## src/rtl/imul_seq_pkg.sv

```systemverilog
// ============================================================================
// imul_seq_pkg : shared definitions for the iterative shift-add multiplier
// Revision     : 1.0 - initial release
// ============================================================================
`default_nettype none

package imul_seq_pkg;

  // Default operand width; the product is twice this wide.
  localparam int IMUL_WIDTH = 16;

  typedef enum logic [1:0] {
    IMUL_ST_IDLE = 2'd0,
    IMUL_ST_RUN  = 2'd1,
    IMUL_ST_DONE = 2'd2
  } imul_state_t;

endpackage

`default_nettype wire

```

## src/rtl/imul_shift_add_dp.sv

```systemverilog
// ============================================================================
// imul_shift_add_dp : radix-2 shift-add datapath (multiplicand, acc/multiplier
//                     shift register, WIDTH+1-bit adder, iteration counter)
// Revision          : 1.0 - initial release
// ============================================================================
`default_nettype none

module imul_shift_add_dp
  import imul_seq_pkg::*;
#(
  parameter int WIDTH = IMUL_WIDTH
) (
  input  logic                 clk,
  input  logic                 rst_n,
  input  logic                 load,
  input  logic                 step,
  input  logic [WIDTH-1:0]     mcand_in,
  input  logic [WIDTH-1:0]     mplier_in,
  output logic                 last,
  output logic [2*WIDTH-1:0]   product_next
);

  localparam int CNT_W = (WIDTH > 1) ? $clog2(WIDTH) : 1;

  logic [WIDTH-1:0] mcand;
  logic [WIDTH-1:0] acc;
  logic [WIDTH-1:0] mplier;
  logic [CNT_W-1:0] cnt;
  logic [WIDTH:0]   sum;
  logic [WIDTH-1:0] addend;

  // The extra sum bit keeps the carry so the right shift loses nothing.
  always_comb begin
    addend = mplier[0] ? mcand : '0;
    sum    = {1'b0, acc} + {1'b0, addend};
  end

  // Value {acc, mplier} takes after this step; on the last step it is the product.
  assign product_next = {sum, mplier[WIDTH-1:1]};
  assign last         = (cnt == CNT_W'(WIDTH - 1));

  always_ff @(posedge clk or negedge rst_n) begin
    if (!rst_n) begin
      mcand  <= '0;
      acc    <= '0;
      mplier <= '0;
      cnt    <= '0;
    end else if (load) begin
      mcand  <= mcand_in;
      mplier <= mplier_in;
      acc    <= '0;
      cnt    <= '0;
    end else if (step) begin
      acc    <= sum[WIDTH:1];
      mplier <= {sum[0], mplier[WIDTH-1:1]};
      cnt    <= cnt + CNT_W'(1);
    end
  end

endmodule

`default_nettype wire

```

## src/rtl/imul_seq.sv

```systemverilog
// ============================================================================
// imul_seq : iterative multiplier, WIDTH cycles per 2*WIDTH-bit product.
//            Define IMUL_SIGNED_EN for two's-complement operands and result.
// Revision : 1.0 - initial release
// ============================================================================
`default_nettype none

module imul_seq
  import imul_seq_pkg::*;
#(
  parameter int WIDTH = IMUL_WIDTH
) (
  input  logic                 Clock,
  input  logic                 Reset,
  input  logic                 iStart,
  input  logic [WIDTH-1:0]     iA,
  input  logic [WIDTH-1:0]     iB,
  output logic                 oBusy,
  output logic                 oDone,
  output logic [2*WIDTH-1:0]   oResult
);

  imul_state_t        state;
  logic               accept;
  logic               running;
  logic               last;
  logic               sign;
  logic [WIDTH-1:0]   a_mag;
  logic [WIDTH-1:0]   b_mag;
  logic [2*WIDTH-1:0] product;
  logic [2*WIDTH-1:0] result_next;

  assign accept  = iStart && ((state == IMUL_ST_IDLE) || (state == IMUL_ST_DONE));
  assign running = (state == IMUL_ST_RUN);

`ifdef IMUL_SIGNED_EN
  // Magnitudes are WIDTH bits, so the most negative operand still fits.
  assign a_mag = iA[WIDTH-1] ? (~iA + 1'b1) : iA;
  assign b_mag = iB[WIDTH-1] ? (~iB + 1'b1) : iB;

  always_ff @(posedge Clock or negedge Reset) begin
    if (!Reset) begin
      sign <= 1'b0;
    end else if (accept) begin
      sign <= iA[WIDTH-1] ^ iB[WIDTH-1];
    end
  end
`else
  assign a_mag = iA;
  assign b_mag = iB;
  assign sign  = 1'b0;
`endif

  assign result_next = sign ? (~product + 1'b1) : product;

  imul_shift_add_dp #(
    .WIDTH        (WIDTH)
  ) u_dp (
    .clk          (Clock),
    .rst_n        (Reset),
    .load         (accept),
    .step         (running),
    .mcand_in     (a_mag),
    .mplier_in    (b_mag),
    .last         (last),
    .product_next (product)
  );

  always_ff @(posedge Clock or negedge Reset) begin
    if (!Reset) begin
      state   <= IMUL_ST_IDLE;
      oBusy   <= 1'b0;
      oDone   <= 1'b0;
      oResult <= '0;
    end else begin
      case (state)
        IMUL_ST_IDLE: begin
          if (iStart) begin
            state <= IMUL_ST_RUN;
            oBusy <= 1'b1;
          end
        end
        IMUL_ST_RUN: begin
          if (last) begin
            state   <= IMUL_ST_DONE;
            oBusy   <= 1'b0;
            oDone   <= 1'b1;
            oResult <= result_next;
          end
        end
        IMUL_ST_DONE: begin
          oDone <= 1'b0;
          if (iStart) begin
            state <= IMUL_ST_RUN;
            oBusy <= 1'b1;
          end else begin
            state <= IMUL_ST_IDLE;
          end
        end
        default: begin
          state <= IMUL_ST_IDLE;
          oBusy <= 1'b0;
          oDone <= 1'b0;
        end
      endcase
    end
  end

endmodule

`default_nettype wire

```

## config.mk

```make
export PLATFORM = ihp-sg13g2
export DESIGN_NAME = imul_seq
export DESIGN_NICKNAME = d
export VERILOG_FILES = /design/src/rtl/imul_seq_pkg.sv /design/src/rtl/imul_shift_add_dp.sv /design/src/rtl/imul_seq.sv
export SDC_FILE = /design/constraint.sdc
export NUM_CORES = 1
export LEC_CHECK = 0
export BUFFER_PORTS_ARGS = -buffer_cell sg13g2_buf_2
export CAP_MARGIN = 5
export CORE_UTILIZATION = 50
export DETAILED_ROUTE_END_ITERATION = 6
export HOLD_SLACK_MARGIN = 0.05
export PLACE_DENSITY = 0.73
export SLEW_MARGIN = 20
export SYNTH_ARGS = -nofsm -noshare
export SYNTH_HDL_FRONTEND = slang
export SYNTH_HIERARCHICAL = 1
export SYNTH_SLANG_ARGS = --single-unit
```

## constraint.sdc

```tcl
create_clock -name Clock -period 1.98 [get_ports Clock]
set_clock_uncertainty 0.05 [all_clocks]
set_input_delay 0.396 -clock Clock [delete_from_list [all_inputs] [get_ports Clock]]
set_output_delay 0.396 -clock Clock [all_outputs]
set_load 0.01 [all_outputs]
```

=== Word-level counts from Yosys, hierarchy flattened ===
Index checks and enable logic that the tools add are counted.

* Add/sub/neg operators: 2
* Equal/unequal tests: 6
* Mux-type cells: 16
* Bitwise logic cells: 1
* Reduce and logical (&&, ||, !) cells: 9

{| class="wikitable"
|+ Operator list
! cell !! count
|-
| two-way mux 16 bit || 5
|-
| adder 16 x 16 -> 17 bit || 1
|-
| two-way mux 4 bit || 2
|-
| AND reduction 2 bit || 4
|-
| case mux 2 bit (3 select lines) || 1
|-
| adder 4 x 1 -> 4 bit (second input constant) || 1
|-
| equality test 4 bit (second input constant) || 1
|-
| two-way mux 1 bit || 4
|-
| two-way mux 2 bit || 2
|-
| != test 2 x 1 -> 1 bit (second input constant) || 2
|-
| case mux 1 bit (2 select lines) || 2
|-
| equality test 2 x 1 -> 1 bit (second input constant) || 1
|-
| equality test 2 bit (second input constant) || 1
|-
| zero test 2 bit || 1
|-
| != test 2 bit (second input constant) || 1
|-
| nonzero test 2 bit || 1
|-
| OR reduction 2 bit || 1
|-
| logical AND 1 bit || 1
|-
| logical OR 1 bit || 1
|-
| NOT 1 bit || 1
|}

* Register bits: 88
* Input bits: 35
* Logic and storage cells: 42

=== Longest topological paths before layout ===
Gate-level depths: netlist of run 1.

* Depth in word-level cells: 4
* Gate-level depth with buffers: 15
* Gate-level depth less buffers: 13

=== Modules after synthesis ===
The synthesis of run 1 kept the hierarchy.

{| class="wikitable"
|+ Modules (own cells, without submodules)
! module !! times used !! cells each !! area an instance (µm²)
|-
| imul_shift_add_dp || 1 || 451 || 6266.8
|-
| imul_seq || 1 || 82 || 2522.0
|}

=== Worst setup path before layout of run 1 ===
No wires, ideal clock.

* Kind: register to register
* Start point: register u_dp.mcand[2]
* End point: register u_dp.acc[13]
* Setup time: 0.119 ns
* Arrival time: 1.883 ns
* Setup slack: -0.072 ns
* Cell stages (with the launch flop): 15
* Path through: dfrbpq_1 > or2_1 > and2_1 > a221oi_1 > buf_2 > o21ai_1 > and4_1 > buf_4 > a221oi_1 > nor3_2 > o21ai_1 > a21oi_1 > a221oi_1 > mux2_1 > a21o_1

* Cells in the longest elaborated chain, start to end: 4

{| class="wikitable"
|+ RTL lines
! what !! RTL line !! text
|-
| from (decl) || imul_shift_add_dp.sv:25 || <nowiki>logic [WIDTH-1:0] mcand;</nowiki>
|-
| from (signal assigned) || imul_shift_add_dp.sv:49 || <nowiki>mcand <= mcand_in;</nowiki>
|-
| two-way mux 16 bit || imul_shift_add_dp.sv:34 || <nowiki>addend = mplier[0] ? mcand : '0;</nowiki>
|-
| adder 16 x 16 -> 17 bit || imul_shift_add_dp.sv:35 || <nowiki>sum = {1'b0, acc} + {1'b0, addend};</nowiki>
|-
| two-way mux 16 bit || imul_shift_add_dp.sv:53 || <nowiki>end else if (step) begin</nowiki>
|-
| two-way mux 16 bit || imul_shift_add_dp.sv:48 || <nowiki>end else if (load) begin</nowiki>
|-
| to (signal assigned) || imul_shift_add_dp.sv:54 || <nowiki>acc <= sum[WIDTH:1];</nowiki>
|-
| to (decl) || imul_shift_add_dp.sv:26 || <nowiki>logic [WIDTH-1:0] acc;</nowiki>
|}

No other way between the ends. The select of a mux whose other input is x is not followed.
A chain may end at the register's enable or synchronous reset.

=== Worst setup path in the final report of run 1 ===
* Start point: register u_dp.mcand[2]
* End point: register oResult[30]

* Cells in the longest elaborated chain, start to end: 2

{| class="wikitable"
|+ RTL lines
! what !! RTL line !! text
|-
| two-way mux 16 bit || imul_shift_add_dp.sv:34 ||
|-
| adder 16 x 16 -> 17 bit || imul_shift_add_dp.sv:35 ||
|-
| named net product[30] || imul_seq.sv:30 || <nowiki>logic [2*WIDTH-1:0] product;</nowiki>
|-
| to (signal assigned) || imul_seq.sv:88 || <nowiki>oResult <= result_next;</nowiki>
|-
| to (decl) || imul_seq.sv:20 || <nowiki>output logic [2*WIDTH-1:0] oResult</nowiki>
|}

The timed path passes the listed nets, and every way through them passes these cells.

==> results_dict.tcl, run 1 <==
set metrics [dict create \
    clock-sinks 88 \
    status "complete, but fails checks" \
    antenna_found_initial 0 \
    drv_fanout 1 \
    slew_viol_final 0 \
    synthTopCellsByArea "dfrbpq_1, mux2_1, nand2_1, o21ai_1, a21oi_1" \
    final_common_cell "dfrbpq_1" \
    rsz0062_at_grt "true" \
    cts_buffers 17 \
    worstSetupPathType "reg2reg" \
    antenna_cells 0 \
    grt-ovfl-total 0 \
    ys_ff_latch 88 \
    insertion_delay_ns 0.34 \
    remaining_drc_errors 0 \
    yosysWarnings 4 \
    violations "fanout limit, setup timing" \
    track_usage 0.0811 \
    gp_congestion 0.502 \
    worstPathRequired_ns 2.16 \
    setup_viol 14 \
    hold_violations 0 \
    clk_pin_slew_ns 0.04 \
    ys_types 34 \
    std_cell_rows 34 \
    die_h_um 168 \
    port_buffers 68 \
    tapCellCount 0 \
    seqCellArea_um2 4320 \
    cts_tree "built" \
    area_growth_pct 15.8 \
    initial_core_util 0.518 \
    grt_pass1_wl_um 26400 \
    yosysSeqAreaShare 0.491 \
    tightest_slew_ns 0.272 \
    setup_slack_ns -0.167 \
    reg2reg_slack_ns -0.17 \
    grt_max_degree 17 \
    irDropWorstVdd_v 0.00890 \
    synthCells 533 \
    io_pins 69 \
    root_buffer "buf_4" \
    postCtsHoldBufs 0 \
    wire_per_inst_um 24.4 \
    regToRegEndpoint "oResult[30]" \
    dr_total_vias 4061 \
    critPathLaunchType "flop" \
    cp-endpoint "oResult[30]" \
    whs_path_depth 3 \
    wl_um 16300 \
    drive_above_1_share 0.182 \
    dieArea_um2 28100 \
    multi_input_area_um2 3970 \
    die-width_um 168 \
    fin_tns_setup_ns -1.44 \
    crit_start "u_dp/mcand[2]" \
    fin_crit_ns 2.15 \
    hp-class "in2reg" \
    p_total_mw 7.50 \
    final_antenna_net_count 0 \
    slew_headroom 0.892 \
    drt_iter0_markers 259 \
    cp.arrival_ns 2.32 \
    nNetsFinal 698 \
    syn_nets 568 \
    timing.fmax_mhz 466 \
    via_per_inst 6.07 \
    powerDensity_nw_per_um2 737 \
    syn-cell-area_um2 8790 \
    ys.flop_type "dfrbpq_1" \
    grt_pass1_vias 4142 \
    first_pass_iters 4 \
    fin_crit_sh 1.08 \
    crit_fanout 4 \
    core_region_area_um2 17000 \
    synth_top_area_cell "dfrbpq_1" \
    final_cell_mix "dfrbpq_1, buf_2, buf_1" \
    p_leak_nw 482 \
    hp-start "iB[8]" \
    worst_r2r_path_depth 14 \
    cap_violations 0 \
    synth_top_area_share 0.491 \
    hpwl_um 12500 \
    h-tree-depth 4 \
    cts_max_path_buffers 2 \
    avgSynthCellArea_um2 16.5 \
    fillers 903 \
    timing.rr.start "u_dp/mcand[2]" \
    endpoint_kind "flop" \
]
==> worst max-delay path: stages, from the launching register on <==
cell      delay, ns
dfrbpq_2       0.19
or2_1          0.13
and2_1         0.08
a221oi_1       0.26
a221oi_1       0.17
a21o_1         0.15
buf_2          0.08
a221oi_1       0.15
o21ai_1        0.09
o21ai_1        0.09
a21o_1         0.14
and4_1         0.16
nand2_2        0.06
xor2_1         0.11
mux2_1         0.12
==> worst min-delay path by stage <==
| stage | endpoint | slack (ns) |
|---|---|---|
| final | u_dp/mplier[8] | 0.17 |
| after global routing | u_dp/mplier[7] | 0.14 |
| after CTS | u_dp/mcand[12] | 0.15 |
| after detailed placement | oDone | 0.22 |
| after global placement | oDone | 0.21 |
| after floorplan | oDone | 0.20 |
==> registers in the layout, summed over array words and instances (netlist names) <==
signal and count:
oResult 32, u_dp/acc 16, u_dp/mcand 16, u_dp/mplier 16, u_dp/cnt 4, state 2, oBusy 1, oDone 1
==> synthesized netlist by cell type, drive strengths merged (7+ instances only) <==
master and instances:
mux2 43, nor3 11, o21ai 44, nand2 72, inv 19, xnor2 19
and2 26, buf 53, a221oi 7, a21oi 45, nand3 9, a21o 8
nor2b 11, nor2 36, xor2 13, dfrbpq 88
==> per-stage QoR <==
step | std cells | setup WS [ns] | utilization | hold WS (ns) | instance area (µm²)
global placement | 633 | -0.134 | 0.567 | 0.214 | 9620
detailed placement | 633 | -0.165 | 0.567 | 0.216 | 9620
global route | 669 | -0.341 | 0.600 | 0.137 | 10200
floorplan | 533 | -0.0419 | - | 0.203 | 8790
CTS | 672 | -0.134 | 0.600 | 0.153 | 10200
finish | 669 | -0.167 | 0.600 | 0.167 | 10200
==> power by group <==
group          switching [mW]  internal (mW)  total, mW
sequential              0.399           3.46       3.86
clock                   0.461          0.622       1.08
combinational            1.32           1.23       2.56
total                    2.18           5.32       7.50
==> routing by layer <==
layer | vias to the layer above | routed length (µm) | global-route usage | part of all wire
Metal1 | 2117 | - | - | -
Metal2 | 1830 | 8460 | 0.211 | 0.52
Metal3 | 110 | 7170 | 0.124 | 0.44
Metal4 | 4 | 664 | 0 | 0.041
Metal5 | - | 7 | 0 | 0.00043
==> area by class of cell <==
| type | instances | share of cell area |
|---|---|---|
| Timing Repair Buffer | 164 | 0.133 |
| Clock inverter | 8 | 0.00428 |
| Sequential cell | 88 | 0.424 |
| Inverter | 19 | 0.0102 |
| Clock buffer | 17 | 0.0385 |
| Multi-Input combinational cell | 373 | 0.390 |
==> cells by family (layout without fill, tap and decap cells) <==
group | after synthesis | after routing | share of synthesized area
flops | 88 | 88 | 0.491
mux | 43 | 43 | 0.0894
xor+xnor | 32 | 32 | 0.0528
buf+inv | 72 | 208 | 0.0621
compound gates | 108 | 108 | 0.121
simple gates | 190 | 190 | 0.184
==> timing repair <==
action	CTS	global route
gates cloned	0	0
resized for setup	9	6
setup buffers	15	5
pin swaps	17	16
setup endpoints to repair	14	19
(Power assumes the default switching activity.)
==> run 2: changes to the inputs <==
SKIP_CTS_REPAIR_TIMING = 1   (was not set)
==> results_dict.tcl, run 2 (synthesis gave the netlist of run 1 again) <==
set metrics [dict create \
    status "complete, but fails checks" \
    violations "fanout limit, setup timing" \
    cp.arrival_ns 2.33 \
    slew_viol_final 0 \
    initial_core_util 0.518 \
    p_seq_frac 0.519 \
    p_int_mw 5.29 \
    powerDensity_nw_per_um2 737 \
    antenna_found_initial 0 \
    hpwl_um 12500 \
    critPathLaunchType "flop" \
    hold_violations 0 \
    first_pass_iters 4 \
    endpoint_kind "flop" \
    share_comb_of_total_power 0.335 \
    setup_viol 14 \
    track_usage 0.0797 \
    io_pins 69 \
    root_buffer "buf_4" \
    remaining_drc_errors 0 \
    clk_pin_slew_ns 0.04 \
    final_util 0.596 \
    core_region_area_um2 17000 \
    nNetsFinal 690 \
    gp_congestion 0.502 \
    die-width_um 168 \
    switching_share 0.289 \
    setup_slack_ns -0.174 \
    fin_crit_sh 1.09 \
    grt_pass1_vias 4060 \
    drive_above_1_share 0.175 \
    grt_pass1_wl_um 25900 \
    timing.fmax_mhz 464 \
    p_leak_nw 486 \
    h-tree-depth 4 \
    port_buffers 68 \
    irDropWorstVdd_v 0.0101 \
    final_cell_mix "dfrbpq_1, buf_2, buf_1" \
    multi_input_area_um2 3950 \
    grt-ovfl-total 0 \
    crit_fanout 4 \
    cts_tree "built" \
    worstSetupPathType "reg2reg" \
    drt_iter0_markers 229 \
    via_per_inst 6.15 \
    cts_max_path_buffers 2 \
    insertion_delay_ns 0.34 \
    final_antenna_net_count 0 \
    dr_total_vias 4064 \
    worstPathRequired_ns 2.16 \
    hp-class "in2reg" \
    die_h_um 168 \
    grt_max_degree 17 \
    drv_fanout 1 \
    place_ws_ns -0.165 \
    cap_violations 0 \
    cts_buffers 17 \
    switching_power_mw 2.15 \
    slew_headroom 0.892 \
    tightest_slew_ns 0.270 \
    fin_crit_ns 2.15 \
    rsz0062_at_grt "true" \
    dieArea_um2 28100 \
    tapCellCount 0 \
    final_common_cell "dfrbpq_1" \
    fillers 908 \
    clkPwrFrac 0.146 \
    std_cell_rows 34 \
    top_register "oResult" \
    wl_um 16100 \
    largest_reg_flops 32 \
    clock-sinks 88 \
    seqCellArea_um2 4320 \
    area_growth_pct 14.9 \
    antenna_cells 0 \
    wire_per_inst_um 24.4 \
]
run 2: changes by cell type in the layout (fill, tap and decap cells not counted):
cell / change
buf_1: -4
buf_2: -4
a21oi_1: +2
a21oi_2: -2
dfrbpq_1: -1
dfrbpq_2: +1
nand2_1: +1
nand2_2: -1
run 2: critical path, stage by stage, from the launching register on:
cell and delay [ns]:
dfrbpq_2 0.19, or2_1 0.13, and2_1 0.08, a221oi_1 0.25
a221oi_1 0.17, a21o_1 0.16, buf_2 0.09, a221oi_1 0.15
o21ai_1 0.09, o21ai_1 0.09, a21o_1 0.14, and4_1 0.16
nand2_2 0.06, xor2_1 0.11, mux2_1 0.12
run 2: per-layer routing:
metal | part of all wire | global-route usage | wire (µm)
Metal2 | 0.52 | 0.206 | 8380
Metal3 | 0.44 | 0.123 | 7130
Metal4 | 0.038 | 0 | 609
Metal5 | 0 | 0 | 0
run 2: final cells by class:
class                   count  area share
clock buffers              17      0.0388
clock inverters             8     0.00431
inverters                  19      0.0102
multi-input cells         373       0.391
flip-flops and latches     88       0.427
repair buffers            156       0.128
run 2: power by group through the flow:
stage               Sequential (mW)  Clock, mW  Combinational (mW)
detailed placement             3.88          0                2.45
CTS                            3.86       1.11                2.47
global placement               3.86          0                2.37
floorplan                      3.76          0                1.80
finish                         3.86       1.09                2.49
global route                   3.94       1.17                2.79
run 2: path summary, 6_finish.rpt:
| check | cells after the start | slack (ns) | startpoint | end |
|---|---|---|---|---|
| min reg2reg | 1 | 0.22 | state[1] | oDone |
| max in group asynchronous | 3 | 1.11 | Reset | u_dp/mcand[8] |
| min in group asynchronous | 2 | 0.37 | Reset | u_dp/mplier[2] |
| max | 14 | -0.17 | u_dp/mcand[2] | oResult[30] |
| max reg2reg | 14 | -0.17 | u_dp/mcand[2] | oResult[30] |
| min | 3 | 0.17 | iB[8] | u_dp/mplier[8] |
run 2: per-stage QoR:
stage / hold slack, ns / cell area, µm² / std cells / total power, mW / TNS (ns)
detailed placement: 0.216 / 9620 / 633 / 6.34 / -1.02
finish: 0.166 / 10100 / 661 / 7.44 / -1.26
global route: 0.137 / 10100 / 661 / 7.90 / -3.54
global placement: 0.214 / 9620 / 633 / 6.23 / -0.614
floorplan: 0.203 / 8790 / 533 / 5.56 / -0.0706
CTS: 0.153 / 10100 / 658 / 7.44 / -1.30
==> run 3: changes to the inputs <==
BUFFER_PORTS_ARGS = not set   (was -buffer_cell sg13g2_buf_2)
DONT_BUFFER_PORTS = 1   (was not set)
PLACE_DENSITY = 0.68   (was 0.73)
TNS_END_PERCENT = 1   (was not set)
==> results_dict.tcl, run 3 (synthesis gave the netlist of run 1 again) <==
set metrics [dict create \
    h-tree-depth 4 \
    wire_per_inst_um 26.2 \
    dieArea_um2 28100 \
    endpoint_kind "flop" \
    fin_crit_sh 1.08 \
    top_register "oResult" \
    wl_um 15400 \
    hp-class "in2reg" \
    hpwl_um 11400 \
    via_per_inst 6.38 \
    grt-ovfl-total 0 \
    drive_above_1_share 0.0765 \
    crit_fanout 4 \
    antenna_found_initial 0 \
    final_common_cell "dfrbpq_1" \
    die-width_um 168 \
    powerDensity_nw_per_um2 769 \
    io_pins 69 \
    cp.arrival_ns 2.32 \
    drt-metal2-wl_um 8370 \
    timing.fmax_mhz 467 \
    status "complete, but fails checks" \
    metal3_length_um 6450 \
    largest_reg_flops 32 \
    gp_congestion 0.499 \
    track_usage 0.0764 \
    antenna_cells 0 \
    dr_total_vias 3753 \
    violations "fanout limit, setup timing" \
    rsz0062_at_grt "true" \
    clock-sinks 88 \
    worstPathRequired_ns 2.16 \
    cap_violations 0 \
    irDropWorstVdd_v 0.00583 \
    remaining_drc_errors 0 \
    drv_fanout 1 \
    core_region_area_um2 17000 \
    fin_crit_ns 2.14 \
    grt_pass1_vias 3813 \
    insertion_delay_ns 0.34 \
    cts_tree "built" \
    area_growth_pct 7.39 \
    setup_slack_ns -0.162 \
    grt_max_degree 89 \
    drt_iter0_markers 203 \
    cts_max_path_buffers 2 \
    initial_core_util 0.518 \
    root_buffer "buf_4" \
    hold_violations 0 \
    final_cell_mix "dfrbpq_1, buf_1, nand2_1" \
    highest_layer "Metal5" \
    worstSetupPathType "reg2reg" \
    fin_tns_setup_ns -0.963 \
    tightest_slew_ns 0.263 \
    die_h_um 168 \
    final_antenna_net_count 0 \
    setup_viol 9 \
    p_leak_nw 518 \
    nNetsFinal 610 \
    slew_viol_final 0 \
    first_pass_iters 4 \
    p_total_mw 7.26 \
    clk_pin_slew_ns 0.04 \
    port_buffers 0 \
    critPathLaunchType "flop" \
    dr_wl_metal4_um 605 \
    cts_buffers 17 \
    tapCellCount 0 \
    grt_pass1_wl_um 24800 \
    std_cell_rows 34 \
    slew_headroom 0.895 \
]
## run 3: final timing paths
| check | start | to | slack [ns] | cells after the start |
|---|---|---|---|---|
| setup / recovery | u_dp/mcand[2] | oResult[30] | -0.16 | 14 |
| hold / removal | iA[11] | u_dp/mcand[11] | 0.11 | 2 |
| setup reg to reg | u_dp/mcand[2] | oResult[30] | -0.16 | 14 |
| hold reg to reg | state[1] | oDone | 0.22 | 1 |
| max in group asynchronous | Reset | oResult[21] | 1.70 | 0 |
| min in group asynchronous | Reset | oResult[1] | 0.12 | 0 |
## run 3: where the power goes
group | switching (mW) | internal [mW]
logic | 1.13 | 1.04
clock network | 0.482 | 0.661
registers | 0.474 | 3.47
## run 3: worst max-delay path: stages, from the launching register on
cell and delay (ns):
dfrbpq_2 0.19, or2_1 0.12, and2_1 0.09, a221oi_1 0.25
a221oi_1 0.17, a21o_1 0.16, buf_2 0.09, a221oi_1 0.16
o21ai_1 0.10, o21ai_1 0.10, a21o_1 0.14, and4_1 0.15
nand2_2 0.05, xor2_1 0.10, mux2_1 0.11
## run 3: stage by stage
stage | utilization | instances | setup WS [ns] | hold slack [ns] | instance area, µm²
2_1_floorplan | - | 533 | -0.0419 | 0.203 | 8790
3_3_place_gp | 0.525 | 555 | -0.206 | 0.211 | 8900
3_5_place_dp | 0.525 | 555 | -0.276 | 0.213 | 8900
4_1_cts | 0.553 | 587 | -0.303 | 0.0909 | 9390
5_1_grt | 0.556 | 588 | -0.303 | 0.0700 | 9440
6_report | 0.556 | 588 | -0.162 | 0.106 | 9440
## run 3: metal layers
layer | global-route usage | vias up
Metal1 | - | 1947
Metal2 | 0.204 | 1692
Metal3 | 0.112 | 112
Metal4 | 0.000163 | 2
Metal5 | 0 | -
## run 3: final cells by class
| class | instances | area (µm²) |
|---|---|---|
| Clock buffer | 24 | 443 |
| Clock inverter | 8 | 43.5 |
| Fill cell | 929 | 7530 |
| Inverter | 19 | 103 |
| Multi-Input combinational cell | 373 | 3970 |
| Sequential cell | 88 | 4320 |
| Timing Repair Buffer | 76 | 564 |
